`src/rtl/sram_sp_be_reg_flag.sv`:
```
// sram_sp_be_reg_flag: register RAM with per-column write enables and per-column written flags cleared by prev_start_i.
// Define SRAM_SANITY_CHECK_EN to enable simulation-only parameter checks after reset.
module sram_sp_be_reg_flag #(
  parameter int KNOB_REGOUT = -1,
  parameter int SIZE        = -1,
  parameter int SIZE_COL    = -1,
  parameter int DATA_WD     = -1,
  localparam int SIZE_WD    = (SIZE > 2) ? $clog2(SIZE) : 1,
  localparam int DW         = (DATA_WD > 0) ? DATA_WD : 1,
  localparam int SC         = (SIZE_COL > 0 && SIZE_COL <= DW) ? SIZE_COL : DW,
  localparam int NUMB_COL   = DW / SC
) (
  input  logic                clk,
  input  logic                rstn,
  input  logic                prev_start_i,
  input  logic [SIZE_WD-1:0]  adr_i,
  input  logic [NUMB_COL-1:0] wr_val_i,
  input  logic [DW-1:0]       wr_dat_i,
  input  logic                rd_val_i,
  output logic                rd_val_o,
  output logic [DW-1:0]       rd_dat_o
);
  localparam int SMAX = (SIZE > 2) ? SIZE : 2;
  logic [DW-1:0]       mem  [SMAX];
  logic [NUMB_COL-1:0] flag [SMAX];
  logic                in_rng;
  logic [SIZE_WD-1:0]  adr_c;
  logic [DW-1:0]       rd_word;
  logic                s1_val;
  logic [DW-1:0]       s1_dat;
  assign in_rng = 32'(adr_i) < SMAX;
  assign adr_c  = in_rng ? adr_i : '0;
  // unflagged columns read as zero; out-of-range addresses read as all zeros
  always_comb begin
    rd_word = '0;
    for (int k = 0; k < NUMB_COL; k++)
      rd_word[k*SC +: SC] = (in_rng && flag[adr_c][k]) ? mem[adr_c][k*SC +: SC] : '0;
  end
  always_ff @(posedge clk)
    if (!rstn && in_rng)
      for (int k = 0; k < NUMB_COL; k++)
        if (wr_val_i[k]) mem[adr_c][k*SC +: SC] <= wr_dat_i[k*SC +: SC];
  // a write in the start cycle lands after the clear, so its columns stay flagged
  always_ff @(posedge clk)
    if (rstn)
      for (int i = 0; i < SMAX; i++) flag[i] <= '0;
    else begin
      if (prev_start_i)
        for (int i = 0; i < SMAX; i++) flag[i] <= '0;
      if (in_rng)
        for (int k = 0; k < NUMB_COL; k++)
          if (wr_val_i[k]) flag[adr_c][k] <= 1'b1;
    end
  always_ff @(posedge clk)
    if (rstn) begin
      s1_val <= 1'b0;
      s1_dat <= '0;
    end else begin
      s1_val <= rd_val_i;
      if (rd_val_i) s1_dat <= rd_word;
    end
  if (KNOB_REGOUT == 1) begin : g_regout
    always_ff @(posedge clk)
      if (rstn) begin
        rd_val_o <= 1'b0;
        rd_dat_o <= '0;
      end else begin
        rd_val_o <= s1_val;
        if (s1_val) rd_dat_o <= s1_dat;
      end
  end else begin : g_direct
    assign rd_val_o = s1_val;
    assign rd_dat_o = s1_dat;
  end
`ifdef SRAM_SANITY_CHECK_EN
  always @(negedge rstn)
    if (!(KNOB_REGOUT inside {0, 1}) || SIZE < 2 || SIZE_COL <= 0 || (DATA_WD % SIZE_COL) != 0) begin
      $error("%m: illegal parameters KNOB_REGOUT=%0d SIZE=%0d SIZE_COL=%0d DATA_WD=%0d",
             KNOB_REGOUT, SIZE, SIZE_COL, DATA_WD);
      #1000 $finish;
    end
`endif
endmodule

```
`config.mk`:
```
export PLATFORM = asap7
export DESIGN_NAME = sram_sp_be_reg_flag
export DESIGN_NICKNAME = d
export VERILOG_FILES = /design/src/rtl/sram_sp_be_reg_flag.sv
export SDC_FILE = /design/constraint.sdc
export NUM_CORES = 1
export LEC_CHECK = 0
export ABC_CLOCK_PERIOD_IN_PS = 221
export BUFFER_PORTS_ARGS = -buffer_cell BUFx2_ASAP7_75t_R
export CAP_MARGIN = 20
export CELL_PAD_IN_SITES_DETAIL_PLACEMENT = 0
export CELL_PAD_IN_SITES_GLOBAL_PLACEMENT = 1
export CORE_AREA = 1 1 5.1 5.3
export CORNER = BC
export CTS_CLUSTER_SIZE = 12
export DETAILED_ROUTE_END_ITERATION = 8
export DIE_AREA = 0 0 6.1 6.3
export PLACE_DENSITY_LB_ADDON = 0.2
export SETUP_SLACK_MARGIN = 2.0
export SYNTH_ARGS = -nofsm -noshare
export SYNTH_HDL_FRONTEND = slang
export SYNTH_SLANG_ARGS = --single-unit
export TNS_END_PERCENT = 5
```
`constraint.sdc`:
```
# times in ps, capacitances in fF
create_clock -name clk -period 221 [get_ports clk]
set_input_delay 44.2 -clock clk [delete_from_list [all_inputs] [get_ports clk]]
set_output_delay 44.2 -clock clk [all_outputs]
set_load 1 [all_outputs]
```
`asap7_excerpts/config.mk`:
```
# Some lines of asap7/config.mk
# A value set with ?= is a default, which the design's own settings replace.
export DONT_USE_CELLS          = *x1p*_ASAP7* *xp*_ASAP7*
export DONT_USE_CELLS          += SDF* ICG*
export MIN_ROUTING_LAYER       ?= M2
export MIN_CLK_ROUTING_LAYER   ?= M4
export MAX_ROUTING_LAYER       ?= M7
```
`asap7_excerpts/tech.lef`:
```
# Some lines of asap7/lef/asap7_tech_1x_201209.lef
LAYER M2
  TYPE ROUTING ;
  DIRECTION HORIZONTAL ;
  WIDTH 0.018 ;
  PITCH 0.045 0.036 ;
END M2
LAYER M3
  TYPE ROUTING ;
  DIRECTION VERTICAL ;
  PITCH 0.036 ;
  WIDTH 0.018 ;
END M3
LAYER M4
  TYPE ROUTING ;
  DIRECTION HORIZONTAL ;
  PITCH 0.048 ;
  WIDTH 0.024 ;
END M4
LAYER M5
  TYPE ROUTING ;
  DIRECTION VERTICAL ;
  PITCH 0.048 ;
  WIDTH 0.024 ;
END M5
LAYER M6
  TYPE ROUTING ;
  DIRECTION HORIZONTAL ;
  PITCH 0.064 ;
  WIDTH 0.032 ;
END M6
LAYER M7
  TYPE ROUTING ;
  DIRECTION VERTICAL ;
  PITCH 0.064 ;
  WIDTH 0.032 ;
  TYPE ROUTING ;
  DIRECTION VERTICAL ;
END M7
# Some lines of asap7/lef/asap7sc7p5t_28_R_1x_220121a.lef
SITE asap7sc7p5t
  CLASS CORE ;
  SIZE 0.054 BY 0.270 ;
END asap7sc7p5t
```
`asap7_excerpts/setRC.tcl`:
```
# Some lines of asap7/setRC.tcl
# Resistance in kohm and capacitance in fF, per um of wire. Final timing uses extracted values instead.
set_layer_rc -layer M2 -resistance 4.62311E-02 -capacitance 1.84542E-01
set_layer_rc -layer M3 -resistance 3.63251E-02 -capacitance 1.53955E-01
set_layer_rc -layer M4 -resistance 2.03083E-02 -capacitance 1.89434E-01
set_layer_rc -layer M5 -resistance 1.93005E-02 -capacitance 1.71593E-01
set_layer_rc -layer M6 -resistance 1.18619E-02 -capacitance 1.76146E-01
set_layer_rc -layer M7 -resistance 1.25311E-02 -capacitance 1.47030E-01
set_wire_rc -signal -resistance 3.23151E-02 -capacitance 1.73323E-01
set_wire_rc -clock -resistance 5.13971E-02 -capacitance 1.44549E-01
```
`asap7_excerpts/cells.lib`:
```
/* Parts of the Liberty data used for synthesis and timing (excerpt, values as in the source).
   Cells: for some kinds of gate, the type with the most instances after synthesis of run 1. It also
   covers part of the worst setup path after synthesis of run 1. Some of that path's arcs have their
   delay table, with only the index points near the path's slews and loads. Further tables are
   examples, with their first few index points only. All files have the units and conditions of the
   first. Other cells, attributes and tables are omitted. */
/* asap7/lib/NLDM/asap7sc7p5t_INVBUF_RVT_FF_nldm_220122.lib.gz */
library (asap7sc7p5t_INVBUF_RVT_FF_nldm_211120) {
  delay_model : table_lookup;
  capacitive_load_unit (1,ff);
  leakage_power_unit : "1pW";
  time_unit : "1ps";
  voltage_unit : "1V";
  nom_temperature : 0;
  nom_voltage : 0.77;
  operating_conditions (PVT_0P77V_0C) {
    process : 1;
    temperature : 0;
    voltage : 0.77;
  }
  lu_table_template (delay_template_7x7_x1) {
    variable_1 : input_net_transition;
    variable_2 : total_output_net_capacitance;
  }
  cell (INVx1_ASAP7_75t_R) {
    area : 0.04374;
    leakage_power () {
      value : 32.6162;
    }
    pin (Y) {
      direction : output;
      function : "!A";
      timing () {
        related_pin : "A";
        timing_sense : negative_unate;
        timing_type : combinational;
        cell_rise (delay_template_7x7_x1) {
          index_1 ("5, 10");
          index_2 ("2.88, 5.76");
          values ( \
            "10.9386, 18.4988", \
            "12.5882, 20.1878" \
          );
        }
      }
    }
    pin (A) {
      direction : input;
      capacitance : 0.683716;
    }
  }
}
/* asap7/lib/NLDM/asap7sc7p5t_OA_RVT_FF_nldm_211120.lib.gz */
library (asap7sc7p5t_OA_RVT_FF_nldm_211120) {
  lu_table_template (delay_template_7x7_x1) {
    variable_1 : input_net_transition;
    variable_2 : total_output_net_capacitance;
  }
  power_lut_template (power_template_7x7_x1) {
    variable_1 : input_transition_time;
    variable_2 : total_output_net_capacitance;
  }
  cell (OA21x2_ASAP7_75t_R) {
    area : 0.10206;
    leakage_power () {
      value : 118.393;
    }
    pin (Y) {
      direction : output;
      function : "(A1 * B) + (A2 * B)";
      timing () {
        related_pin : "A2";
        timing_sense : positive_unate;
        timing_type : combinational;
        cell_rise (delay_template_7x7_x1) {
          index_1 ("5, 10, 20");
          index_2 ("1.44, 2.88");
          values ( \
            "15.2143, 17.7537", \
            "16.5926, 19.1316", \
            "19.3188, 21.8512" \
          );
        }
      }
      internal_power () {
        related_pin : "B";
        when : "(!A1 * A2)";
        rise_power (power_template_7x7_x1) {
          index_1 ("5, 10");
          index_2 ("1.44, 2.88, 5.76");
          values ( \
            "0.2211, 0.231332, 0.242734", \
            "0.215092, 0.224645, 0.236653" \
          );
        }
      }
    }
    pin (A1) {
      direction : input;
      capacitance : 0.618357;
    }
    pin (A2) {
      direction : input;
      capacitance : 0.64849;
    }
    pin (B) {
      direction : input;
      capacitance : 0.636321;
    }
  }
}
/* asap7/lib/NLDM/asap7sc7p5t_SIMPLE_RVT_FF_nldm_211120.lib.gz */
library (asap7sc7p5t_SIMPLE_RVT_FF_nldm_250407) {
  lu_table_template (delay_template_7x7) {
    variable_1 : input_net_transition;
    variable_2 : total_output_net_capacitance;
  }
  cell (AND3x1_ASAP7_75t_R) {
    area : 0.08748;
    pin (Y) {
      direction : output;
      function : "(A * B * C)";
      timing () {
        related_pin : "B";
        timing_sense : positive_unate;
        timing_type : combinational;
        cell_rise (delay_template_7x7) {
          index_1 ("10, 20");
          index_2 ("0.72, 1.44");
          values ( \
            "17.7186, 20.3156", \
            "19.5793, 22.1907" \
          );
        }
      }
    }
    pin (A) {
      direction : input;
      capacitance : 0.653322;
    }
    pin (B) {
      direction : input;
      capacitance : 0.612447;
    }
    pin (C) {
      direction : input;
      capacitance : 0.645417;
    }
  }
}
/* asap7/lib/NLDM/asap7sc7p5t_SEQ_RVT_FF_nldm_220123.lib */
library (asap7sc7p5t_SEQ_RVT_FF_nldm_220123) {
  power_lut_template (passive_power_template_7x1) {
    variable_1 : input_transition_time;
  }
  cell (DFFHQNx1_ASAP7_75t_R) {
    area : 0.2916;
    leakage_power () {
      value : 150.698;
    }
    pin (QN) {
      direction : output;
      function : "IQN";
    }
    pin (CLK) {
      direction : input;
      capacitance : 0.52201;
      internal_power () {
        when : "(!D * !QN)";
        fall_power (passive_power_template_7x1) {
          index_1 ("5, 10, 20");
          values ( \
            "0.729938, 0.724046, 0.718802" \
          );
        }
      }
    }
    pin (D) {
      direction : input;
      capacitance : 0.62135;
    }
    ff (IQN,IQNN) {
      clocked_on : "CLK";
      next_state : "!D";
    }
  }
}
```
# [Word level (Yosys, flattened, before mapping)]
# Memories as Yosys holds them, arrays and structs flattened.
# Index checks and enable logic that the tools add are counted.
# W data, S select, Z words.
[totals] out_inout_bits=2 memories=2 wordCells=17 mem_bits_rw=4 regBits=2
[classes] bitwise=2 n_mux=11
[mem_list] memory="flag" words=2 width=1 read_ports=1 rd_clocked_by_memory_dff=0 write_ports=3 line="25" rtl="logic [NUMB_COL-1:0] flag [SMAX];"
[mem_list] memory="mem" words=2 width=1 read_ports=1 rd_clocked_by_memory_dff=0 write_ports=1 line="24" rtl="logic [DW-1:0] mem [SMAX];"
[ops] op="$mux W1" n=11
[ops] op="$or A1 B1 Y1" n=2

# [Depth between registers and ports, before layout]
# Gate-level depths: netlist of run 1.
[logic_depth] ltp_word=4 ltp_mapped=3 mapped_depth_nobuf=3

# [Worst setup path after synthesis of run 1]
# Ideal clock, no wire load.
[synth_path] kind="input to register" startpoint="input port rstn" endpoint="memory mem[0] (netlist name)" arrival_time_ps=88.3 required_time_ps=206.0 path_slack_ps=117.7 setup_time_ps=15.0 cell_stages=3 n_path_buf=0 path_cell_list="INVx1 > AND3x1 > OA21x2"
[synth_via] elab_chain_cells=2
[synth_lines] item="from (decl)" line="14" rtl="input logic rstn,"
[synth_lines] item="$mux W1" line="40" rtl="if (!rstn && in_rng)"
[synth_lines] item="$mux W1 (implied by the code)" line="42" rtl="if (wr_val_i[k]) mem[adr_c][k*SC +: SC] <= wr_dat_i[k*SC +: SC];"
[synth_lines] item="to (decl)" line="24"
# Every way passes these cells.

# [Worst setup path in the final report of run 1]
[layout_path] startpoint="register s1_dat, in the netlist rd_dat_o" endpoint="output port rd_dat_o"
[layout_lines] item="from (decl)" line="30" rtl="logic [DW-1:0] s1_dat;"
[layout_lines] item="from (signal assigned)" line="60" rtl="if (rd_val_i) s1_dat <= rd_word;"
[layout_lines] item="to (decl)" line="21" rtl="output logic [DW-1:0] rd_dat_o"
# No word-level cell between the ends.

# [The excerpt's cells in the synthesized netlist of run 1]
[synth_cell_usage] cell="DFFHQNx1" n=6 total_area_um2=1.750
[synth_cell_usage] cell="INVx1" n=5 total_area_um2=0.219
[synth_cell_usage] cell="OA21x2" n=3 total_area_um2=0.306
[synth_cell_usage] cell="AND3x1" n=1 total_area_um2=0.087
[synth_cell_usage] cell="types not in the excerpt (10)" n=13 total_area_um2=1.371
[synth_cell_usage] cell="total" n=28 total_area_um2=3.732

# [Slew, load and delay along the worst setup path after synthesis of run 1]
# Ideal clock, no wire load.
[synth_path_start] kind="input to register" input_arrival_ps=44.2
[synth_path_arcs] cell="INVx1" pins="A->Y" edge_in_out="fall->rise" in_slew_ps=0.0 fanout=4 load_cap_fF=3.13 arc_delay_ps=9.9 out_arrival_ps=54.1
[synth_path_arcs] cell="AND3x1" pins="B->Y" edge_in_out="rise->rise" in_slew_ps=19.6 fanout=1 load_cap_fF=0.65 arc_delay_ps=19.3 out_arrival_ps=73.4
[synth_path_arcs] cell="OA21x2" pins="A2->Y" edge_in_out="rise->rise" in_slew_ps=8.9 fanout=1 load_cap_fF=0.62 arc_delay_ps=14.9 out_arrival_ps=88.3
[synth_capture] arrival_time_ps=88.3 required_time_ps=206.0 path_slack_ps=117.7

==> results of run 1 <==
cell usage in the layout, fill, tap and decap left out:
master / synthesis / routed
BUFx2_ASAP7_75t_R: 0 / 11
OA211x2_ASAP7_75t_R: 1 / 1
AND2x2_ASAP7_75t_R: 3 / 3
DFFHQNx1_ASAP7_75t_R: 6 / 6
INVx1_ASAP7_75t_R: 5 / 5
AOI211x1_ASAP7_75t_R: 1 / 1
OR4x2_ASAP7_75t_R: 1 / 1
OAI21x1_ASAP7_75t_R: 2 / 2
AND3x1_ASAP7_75t_R: 1 / 1
INVx2_ASAP7_75t_R: 1 / 1
NOR2x1_ASAP7_75t_R: 1 / 1
OAI22x1_ASAP7_75t_R: 1 / 1
NAND2x1_ASAP7_75t_R: 1 / 1
OA21x2_ASAP7_75t_R: 3 / 3
OR3x1_ASAP7_75t_R: 1 / 1
where the power goes:
group	switching (mW)	internal [mW]	total (mW)
Sequential	0.00226	0.0463	0.0486
Combinational	0.00735	0.00893	0.0163
Clock	0.0145	0.0180	0.0325
worst max-delay path by stage:
stage               startpoint       end  depth (start not counted)
floorplan                 rstn    mem[0]                          3
detailed placement        rstn    mem[0]                          4
finish                rd_dat_o  rd_dat_o                          2
global placement          rstn    mem[0]                          4
CTS                   rd_dat_o  rd_dat_o                          2
global route          rd_dat_o  rd_dat_o                          2
final cells by class:
type	instances	area share, %
clock buffers	3	4.04
inverters	6	5.12
multi-input cells	16	31.5
flip-flops and latches	6	32.3
well taps	30	16.2
repair buffers	8	10.8
state kept, by name, indices dropped and copies added, names as in the netlist:
register / cells
rd_val_o: 1
rd_dat_o: 1
flag: 2
mem: 2
cells by family (layout without fill, tap and decap cells):
group,Yosys count,count (layout),share of synthesized area (%)
flip-flops,6,6,46.9
buffers and inverters,6,17,7.42
AO/OA/AOI/OAI,8,8,26.2
AND/OR/NAND/NOR,8,8,19.5
per-layer routing:
| metal | part of all wire [%] | wire length [um] |
|---|---|---|
| M7 | 0 | 0 |
| M6 | 0 | 0 |
| M5 | 0 | 0 |
| M4 | 19 | 11 |
| M3 | 39 | 22 |
| M2 | 40 | 23 |
metrics by stage:
| stage | util (%) | hold slack [ps] |
|---|---|---|
| floorplan | - | 40.5 |
| global placement | 31.6 | 46.3 |
| detailed placement | 31.6 | 45.8 |
| CTS | 33.0 | 30.5 |
| global route | 33.0 | 30.6 |
| finish | 33.0 | 30.9 |
worst max-delay path: cells and delay by family, from the launching register on:
kind	cells	cell delay [ps]
buffers and inverters	2	24
DFF	1	35
==> impl_summary.log, run 1 <==
[metrics] global-route usage over all layers: 2.21%
[metrics] slew of the pin with the lowest slew margin: 24.6 ps
[metrics] WL/cell: 0.826 um
[metrics] Hold Buf Count CTS: 0
[metrics] number of DRC markers in iteration 0: 3
[metrics] instance count of the mapped netlist: 28
[metrics] number of different library cells in the post-synthesis netlist: 14
[metrics] global-route layer with the greatest usage: M2
[metrics] combined area of the multi-input logic cells: 1.71 um^2
[metrics] Core Area: 16.4 um^2
[metrics] post-synthesis net count: 35
[metrics] Seq. cell area: 1.75 um^2
[metrics] async set-reset flop share out of synthesis: 0%
[metrics] fin cells: 69
[metrics] Root Buffer Master: BUFx2_ASAP7_75t_R
[metrics] shortest period the worst path allows: 130 ps
[metrics] type of the tightest min-delay check: primary input to register
[metrics] cell count of the worst reg-to-reg path: 2
[metrics] number of inserted filler cells in the final layout: 90
[metrics] clock latency at the later pin of the worst-skew pair: 26 ps
[metrics] post-synth top area share: 46.9%
[metrics] most frequent cell after synthesis: DFFHQNx1_ASAP7_75t_R
[metrics] half-perimeter wire length of the detailed placement result: 51 um
[metrics] cell types occupying the most area after synthesis: DFFHQNx1_ASAP7_75t_R (47%), OA21x2_ASAP7_75t_R (8.2%), AND2x2_ASAP7_75t_R (7.0%)
[metrics] fmax: 7710 MHz
[metrics] count of final hold-check violations: 0
[metrics] cell with the largest stage delay on the worst path: DFFHQNx1_ASAP7_75t_R
[metrics] list of most frequent post-synthesis cells: DFFHQNx1_ASAP7_75t_R (6), INVx1_ASAP7_75t_R (5), AND2x2_ASAP7_75t_R (3), OA21x2_ASAP7_75t_R (3), OAI21x1_ASAP7_75t_R (2)
[metrics] DRC: 0
[metrics] capture endpoint of the worst hold path: flag[1]
[metrics] placement-stage worst setup slack: 93.5 ps
[metrics] syn_area_per_cell: 0.133 um^2
[metrics] number of setup violations in the final report: 0
[metrics] vias in the first global route: 292
[metrics] initial core utilization: 22.8%
[metrics] Die Wd: 6.10 um
[metrics] Min-Delay Path Depth: 2
[metrics] final number of max-transition violations: 0
[metrics] Static Leak: 2.63 nW
[metrics] RSZ-0062 raised after global routing: no
[metrics] final worst-path cycle share: 58.7%
[metrics] via count of the routed design: 251
[metrics] data required time at the worst endpoint: 177 ps
[metrics] CTS tree: done
[metrics] GR Layer Usage M4: 2.75%
[metrics] Critical R2R Capture: rd_dat_o
[metrics] Detailed Routing Iterations Pass 1: 2
[metrics] die boundary height: 6.30 um
[metrics] die area: 38.4 um^2
[metrics] Synth Warn #: 1
[metrics] count of antenna-violating nets left after detailed routing: 0
[metrics] Design Area, Final: 5.41 um^2
[metrics] Critical Path End Type: primary output
[metrics] CTS Buffer Depth: 2
[metrics] run status: finished clean
[metrics] data arrival time of the critical path: 85 ps
[metrics] post-synthesis cell area: 3.73 um^2
[metrics] CTS Buf Count: 3
[metrics] area growth from synthesis to layout: 44.9%
[metrics] count of state elements after synthesis: 6
[metrics] maximum ir drop on the vdd rail: 0.00258 V
[metrics] number of sinks on the clock net: 6
[metrics] clock slew seen by the registers of the worst setup and hold paths: 9 ps
[metrics] GRT Residual Overflow: 0
[metrics] setup slack of the most critical reg-to-reg path: 138 ps
[metrics] total cell area at the placement stage: 5.19 um^2
[metrics] vias per cell: 3.64
[metrics] DRT Wirelength: 57 um
[metrics] FP Rows: 15
[metrics] antenna diode instance count: 0
[metrics] Max H-tree Level: 1
[metrics] largest fanout on the critical path: 2
[metrics] startpoint of the worst hold path: rstn
[metrics] last weighted congestion value of the routability-driven placer: 0.475
[metrics] global routing usage on M2: 4.09%
[metrics] post-placement cell count: 66
[metrics] fraction of layout instances using a drive strength above 1: 51.3%
[metrics] Total Nets Final: 48
[metrics] global-route wire length before repair: 103 um
[metrics] cell breakdown of the critical path: INVx1 -> BUFx2
[metrics] PnR Total Power: 0.0973 mW
[metrics] maximum number of pins on one net before global-route repair: 6
[metrics] Seq/Total Area, Yosys: 46.9%
[metrics] Max Clock Skew: 0.597 ps
[metrics] type of element launching the critical path: register
[metrics] normalized max-slew margin: 92.3%
[metrics] Crit Path Category: register to primary output
[metrics] Pwr per Cell Area: 18000 nW/um^2
[metrics] post-synthesis cell type with the largest combined area: DFFHQNx1_ASAP7_75t_R
[metrics] global routing usage on M3: 3.17%
[metrics] setup fix buffers added after clock tree synthesis: 0
[metrics] Max stage delay on crit path: 35 ps
[metrics] dominant register cell in the synthesized netlist: DFFHQNx1_ASAP7_75t_R
[metrics] post-cts resize count: 0
[metrics] final setup slack of the worst path: 91.3 ps
[metrics] I/O pins: 9
[metrics] number of maximum-capacitance constraint violations: 0
[metrics] setup tns final: 0 ps
[metrics] reg-to-reg startpoint: flag[0]
[metrics] Port-buffer cells: 8
Power figures use the tool's default switching activity.
==> run 2, diff against run 1 <==
- ABC_CLOCK_PERIOD_IN_PS: 221 -> 125
- clock period: 221 -> 125 ps (I/O delays scaled with it)
==> run 2 against run 1 <==
  * Critical path depth stayed put
  * Final cell count stayed put
  * Power is 77% higher
  * Register-to-register slack worse by 97 ps
  * First-iteration DRC count is 67% lower
  * Critical path type unchanged
  * Largest power group unchanged
==> impl_summary.log, run 2 (synthesized netlist as in run 1, its figures left out) <==
[metrics] Detailed Routing Iterations Pass 1: 2 (unchanged)
[metrics] number of maximum-capacitance constraint violations: 0 (unchanged)
[metrics] total net switching power: 0.0432 mW (+79%)
[metrics] fmax: 9030 MHz
[metrics] Port-buffer cells: 8 (unchanged)
[metrics] fin cells: 69 (unchanged)
[metrics] antenna diode instance count: 0 (unchanged)
[metrics] Max stage delay on crit path: 35 ps (about the same)
[metrics] most frequent standard cell in the layout excluding fill and tap cells: BUFx2_ASAP7_75t_R
[metrics] Total Nets Final: 48 (unchanged)
[metrics] GR Layer Usage M4: 2.98% (+0.23 points)
[metrics] slew of the pin with the lowest slew margin: 24.7 ps (+0.190 ps)
[metrics] die area: 38.4 um^2 (unchanged)
[metrics] maximum ir drop on the vdd rail: 0.00416 V (+61%)
[metrics] shortest period the worst path allows: 111 ps
[metrics] combinational fraction of design power: 16.8% (about the same)
[metrics] post-placement cell count: 66 (unchanged)
[metrics] clock latency at the later pin of the worst-skew pair: 26 ps (about the same)
[metrics] fraction of layout instances using a drive strength above 1: 51.3% (unchanged)
[metrics] half-perimeter wire length of the detailed placement result: 55.3 um (+8.4%)
[metrics] initial core utilization: 22.8% (unchanged)
[metrics] Design Area, Final: 5.41 um^2 (unchanged)
[metrics] vias per cell: 3.72 (+2.4%)
[metrics] Max H-tree Level: 1 (unchanged)
[metrics] number of setup violations in the final report: 0 (unchanged)
[metrics] capture endpoint of the worst hold path: flag[1]
[metrics] reg-to-reg startpoint: flag[0]
[metrics] run status: finished clean
[metrics] post-cts resize count: 0 (unchanged)
[metrics] WL/cell: 0.899 um (+8.8%)
[metrics] Root Buffer Master: BUFx2_ASAP7_75t_R
[metrics] area growth from synthesis to layout: 44.9% (unchanged)
[metrics] count of final hold-check violations: 0 (unchanged)
[metrics] I/O pins: 9 (unchanged)
[metrics] via count of the routed design: 257 (+2.4%)
[metrics] DRT Wirelength: 62 um (+8.8%)
[metrics] type of the tightest min-delay check: primary input to register
[metrics] die boundary height: 6.30 um (unchanged)
[metrics] type of element launching the critical path: register
[metrics] total cell area at the placement stage: 5.19 um^2 (unchanged)
[metrics] Crit Path Category: register to primary output
[metrics] GRT Residual Overflow: 0 (unchanged)
[metrics] combined area of the multi-input logic cells: 1.71 um^2 (unchanged)
[metrics] global routing usage on M3: 3.99% (+0.81 points)
[metrics] setup slack of the most critical reg-to-reg path: 41 ps (-97 ps)
[metrics] Hold Buf Count CTS: 0 (unchanged)
[metrics] maximum number of pins on one net before global-route repair: 6 (unchanged)
[metrics] vias in the first global route: 295 (+1.0%)
[metrics] global routing usage on M2: 4.19% (+0.11 points)
[metrics] PnR Total Power: 0.173 mW (+77%)
[metrics] top flop regs: flag (2), mem (2)
[metrics] last weighted congestion value of the routability-driven placer: 0.480 (+0.90%)
[metrics] CTS Buf Count: 3 (unchanged)
[metrics] Core Area: 16.4 um^2 (unchanged)
[metrics] cell count of the worst reg-to-reg path: 2 (unchanged)
[metrics] Seq. cell area: 1.75 um^2 (unchanged)
[metrics] Cell Int Power: 0.130 mW (+77%)
[metrics] DRC: 0 (unchanged)
[metrics] cell class contributing the biggest share of worst-path delay: flip-flops
[metrics] final-layout worst hold slack: 12.3 ps (-18.6 ps)
[metrics] data required time at the worst endpoint: 100 ps (-77 ps)
[metrics] count of buffer and inverter cells on the critical path: 2 (unchanged)
[metrics] worst setup path startpoint: rd_dat_o
[metrics] Critical R2R Capture: rd_dat_o
[metrics] Pwr per Cell Area: 31900 nW/um^2 (+77%)
[metrics] clock slew seen by the registers of the worst setup and hold paths: 10 ps (about the same)
[metrics] switching share of power: 25.0% (+0.28 points)
[metrics] Static Leak: 2.63 nW (unchanged)
[metrics] Critical Path End Type: primary output
[metrics] FP Rows: 15 (unchanged)
[metrics] setup tns final: 0 ps (unchanged)
[metrics] number of sinks on the clock net: 6 (unchanged)
[metrics] number of DRC markers in iteration 0: 1 (-2)
[metrics] final number of max-transition violations: 0 (unchanged)
[metrics] setup fix buffers added after clock tree synthesis: 0 (unchanged)
[metrics] data arrival time of the critical path: 86 ps (about the same)
[metrics] global-route wire length before repair: 111 um (+7.8%)
[metrics] largest fanout on the critical path: 2 (unchanged)
[metrics] final worst-path cycle share: 88.6%
[metrics] part of the total power dissipated in sequential elements: 49.7% (-0.2 points)
[metrics] global-route usage over all layers: 2.52% (+0.31 points)
[metrics] CTS tree: done
[metrics] global-route layer with the greatest usage: M2
[metrics] CTS Buffer Depth: 2 (unchanged)
[metrics] number of inserted filler cells in the final layout: 89 (-1.1%)
[metrics] normalized max-slew margin: 92.3% (about the same)
[metrics] highest-count cells in the layout ignoring fill and taps: BUFx2_ASAP7_75t_R (11), DFFHQNx1_ASAP7_75t_R (6), INVx1_ASAP7_75t_R (5)
[metrics] part of the power in the clock network: 33.6% (+0.2 points)
[metrics] Min-Delay Path Depth: 2 (unchanged)
[metrics] RSZ-0062 raised after global routing: no
[metrics] startpoint of the worst hold path: rstn
[metrics] cell with the largest stage delay on the worst path: DFFHQNx1_ASAP7_75t_R
[metrics] Max Clock Skew: 0.632 ps (+0.0349 ps)
[metrics] cell breakdown of the critical path: INVx1 -> BUFx2
[metrics] Die Wd: 6.10 um (unchanged)
[metrics] count of antenna-violating nets left after detailed routing: 0 (unchanged)
==> run 2: how the worst max path moves through the flow <==
stage | to | slack, ps | cells past startpoint
final | rd_dat_o | 14 | 2
after CTS | rd_dat_o | 14 | 2
after global routing | rd_dat_o | 11 | 2
after global placement | mem[0] | 18 | 4
after floorplan | mem[0] | 41 | 3
after detailed placement | mem[0] | 17 | 4
==> run 2: worst reg2reg max path: stages (launching register included) <==
cell,delay (ps)
DFFHQNx1_ASAP7_75t_R,39
OA211x2_ASAP7_75t_R,25
AOI211x1_ASAP7_75t_R,10
==> run 2: power by group through the flow <==
stage	clock [mW]	combinational (mW)	sequential, mW
CTS	0.0584	0.0293	0.0859
finish	0.0579	0.0289	0.0858
floorplan	0	0.0186	0.0871
detailed placement	0	0.0292	0.0877
global placement	0	0.0290	0.0876
global route	0.0621	0.0305	0.0862
==> run 2: cell type report <==
| cell class | instances | area share, % |
|---|---|---|
| tap | 30 | 16.2 |
| multi-input combinational | 16 | 31.5 |
| inverter | 6 | 5.12 |
| sequential | 6 | 32.3 |
| clock buffer | 3 | 4.04 |
| timing repair buffer | 8 | 10.8 |
==> run 2: metal layers <==
| metal | share of wire (%) | wire length (um) | up-vias |
|---|---|---|---|
| M6 | 0 | 0 | 0 |
| M4 | 16 | 10 | 5 |
| M2 | 40 | 25 | 125 |
| M7 | 0 | 0 | - |
| M3 | 39 | 24 | 12 |
| M1 | - | - | 115 |
| M5 | 3.2 | 2 | 0 |
==> run 2: per-stage QoR <==
stage	util (%)	setup slack (ps)
finish	33.0	14.3
global route	33.0	11.1
CTS	33.0	13.6
detailed placement	31.6	16.7
global placement	31.6	17.7
floorplan	-	40.9
==> run 3, diff against run 2 <==
- CELL_PAD_IN_SITES_GLOBAL_PLACEMENT: 1 -> 2
==> run 3 against run 2 <==
  * Maximum frequency fell by 0.30%
  * Global-route usage rose by 0.12 points
  * Cell area did not move
  * Register-to-register slack got worse by 2 ps
  * Non-clock buffer count did not move
  * First-iteration DRC count fell by 100%
  * Sequential share of layout area did not move
  * Worst setup slack got worse by 0.33 ps
  * Wire length rose by 6.5%
  * Final cell count did not move
  * Power rose by 1.1%
  * Sequential cell count did not move
==> impl_summary.log, run 3 (synthesized netlist as in run 1, its figures left out) <==
[metrics] top flop regs: flag (2), mem (2)
[metrics] data required time at the worst endpoint: 100 ps (about the same)
[metrics] Crit Path Category: register to primary output
[metrics] clock latency at the later pin of the worst-skew pair: 27 ps (about the same)
[metrics] largest fanout on the critical path: 2 (unchanged)
[metrics] maximum number of pins on one net before global-route repair: 6 (unchanged)
[metrics] number of maximum-capacitance constraint violations: 0 (unchanged)
[metrics] global routing usage on M3: 3.91% (-0.081 points)
[metrics] DRC: 0 (unchanged)
[metrics] vias per cell: 4.07 (+9.3%)
[metrics] Detailed Routing Iterations Pass 1: 1 (-1)
[metrics] final worst-path cycle share: 88.9% (+0.26 points)
[metrics] last weighted congestion value of the routability-driven placer: 0.458 (-4.6%)
[metrics] post-cts resize count: 0 (unchanged)
[metrics] vias in the first global route: 284 (-3.7%)
[metrics] slew of the pin with the lowest slew margin: 24.6 ps (-0.158 ps)
[metrics] Die Wd: 6.10 um (unchanged)
[metrics] RSZ-0062 raised after global routing: no
[metrics] Max Clock Skew: 1.36 ps (+0.724 ps)
[metrics] type of the tightest min-delay check: primary input to register
[metrics] CTS tree: done
[metrics] global-route layer with the greatest usage: M2
[metrics] fraction of layout instances using a drive strength above 1: 51.3% (unchanged)
[metrics] setup tns final: 0 ps (unchanged)
[metrics] I/O pins: 9 (unchanged)
[metrics] DRT Wirelength: 66 um (+6.5%)
[metrics] fmax: 9000 MHz (-0.30%)
[metrics] normalized max-slew margin: 92.3% (about the same)
[metrics] combined area of the multi-input logic cells: 1.71 um^2 (unchanged)
[metrics] number of DRC markers in iteration 0: 0 (-1)
[metrics] number of sinks on the clock net: 6 (unchanged)
[metrics] global routing usage on M2: 4.20% (+0.0043 points)
[metrics] FP Rows: 15 (unchanged)
[metrics] type of element launching the critical path: register
[metrics] Root Buffer Master: BUFx2_ASAP7_75t_R
[metrics] shortest period the worst path allows: 111 ps (+0.331 ps)
[metrics] count of final hold-check violations: 0 (unchanged)
[metrics] die boundary height: 6.30 um (unchanged)
[metrics] antenna diode instance count: 0 (unchanged)
[metrics] maximum ir drop on the vdd rail: 0.00442 V (+6.2%)
[metrics] CTS Buf Count: 3 (unchanged)
[metrics] Max H-tree Level: 1 (unchanged)
[metrics] via count of the routed design: 281 (+9.3%)
[metrics] Hold Buf Count CTS: 0 (unchanged)
[metrics] half-perimeter wire length of the detailed placement result: 56.4 um (+2.0%)
[metrics] fin cells: 69 (unchanged)
[metrics] count of antenna-violating nets left after detailed routing: 0 (unchanged)
[metrics] Port-buffer cells: 8 (unchanged)
[metrics] run status: finished clean
[metrics] global-route wire length before repair: 110 um (-0.90%)
[metrics] Total Nets Final: 48 (unchanged)
[metrics] Core Area: 16.4 um^2 (unchanged)
[metrics] Static Leak: 2.63 nW (unchanged)
[metrics] number of inserted filler cells in the final layout: 92 (+3.4%)
[metrics] highest-count cells in the layout ignoring fill and taps: BUFx2_ASAP7_75t_R (11), DFFHQNx1_ASAP7_75t_R (6), INVx1_ASAP7_75t_R (5)
[metrics] initial core utilization: 22.8% (unchanged)
[metrics] global-route usage over all layers: 2.64% (+0.12 points)
[metrics] Design Area, Final: 5.41 um^2 (unchanged)
[metrics] GR Layer Usage M4: 2.41% (-0.57 points)
[metrics] Seq. cell area: 1.75 um^2 (unchanged)
[metrics] CTS Buffer Depth: 2 (unchanged)
[metrics] Critical Path End Type: primary output
[metrics] number of setup violations in the final report: 0 (unchanged)
[metrics] setup fix buffers added after clock tree synthesis: 0 (unchanged)
[metrics] Pwr per Cell Area: 32300 nW/um^2 (+1.1%)
[metrics] total cell area at the placement stage: 5.19 um^2 (unchanged)
[metrics] final number of max-transition violations: 0 (unchanged)
[metrics] area growth from synthesis to layout: 44.9% (unchanged)
[metrics] post-placement cell count: 66 (unchanged)
[metrics] WL/cell: 0.957 um (+6.5%)
[metrics] clock slew seen by the registers of the worst setup and hold paths: 9 ps (about the same)
[metrics] GRT Residual Overflow: 0 (unchanged)
[metrics] data arrival time of the critical path: 86 ps (about the same)
[metrics] die area: 38.4 um^2 (unchanged)
[metrics] most frequent standard cell in the layout excluding fill and tap cells: BUFx2_ASAP7_75t_R
==> run 3: cell counts in the layout (fill, tap and decap cells not counted) <==
No cell type changed its count.
==> run 3: routing by layer <==
metal,wire length [um],part of all wire (%)
M7,0,0
M5,5,7.6
M2,26,39
M4,8,12
M6,0,0
M3,25,38
==> run 3: report_power, final <==
| group | switching, mW | total, mW | internal (mW) | leakage, nW |
|---|---|---|---|---|
| Clock | 0.0280 | 0.0599 | 0.0319 | 0.130 |
| Combinational | 0.0131 | 0.0289 | 0.0158 | 1.57 |
| Sequential | 0.00400 | 0.0858 | 0.0818 | 0.933 |
| Total | 0.0451 | 0.175 | 0.129 | 2.63 |
==> run 3: final timing paths <==
path / depth (start not counted) / slack [ps] / startpoint / endpoint
setup / recovery: 2 / 14 / rd_dat_o / rd_dat_o
setup reg to reg: 2 / 39 / flag[0] / rd_dat_o
hold reg to reg: 2 / 46 / mem[1] / mem[1]
hold / removal: 2 / 11 / rstn / flag[1]
==> run 3: final cells by class <==
type,count,area share (%)
sequential,6,32.3
multi-input combinational,16,31.5
tap,30,16.2
timing repair buffer,8,10.8
inverter,6,5.12
clock buffer,3,4.04
==> run 3: worst max-delay path: stages (launching register included) <==
cell	delay (ps)
DFFHQNx1_ASAP7_75t_R	35
INVx1_ASAP7_75t_R	9
BUFx2_ASAP7_75t_R	15
==> run 3: per-stage QoR <==
| stage | hold WS (ps) | setup slack [ps] | util, % | power, mW |
|---|---|---|---|---|
| 2_1_floorplan | 21.3 | 40.9 | - | 0.106 |
| 6_report | 11.2 | 13.9 | 33.0 | 0.175 |
| 5_1_grt | 10.7 | 10.4 | 33.0 | 0.181 |
| 3_5_place_dp | 40.2 | 16.0 | 31.6 | 0.117 |
| 4_1_cts | 11.2 | 13.0 | 33.0 | 0.176 |
| 3_3_place_gp | 40.0 | 16.6 | 31.6 | 0.117 |
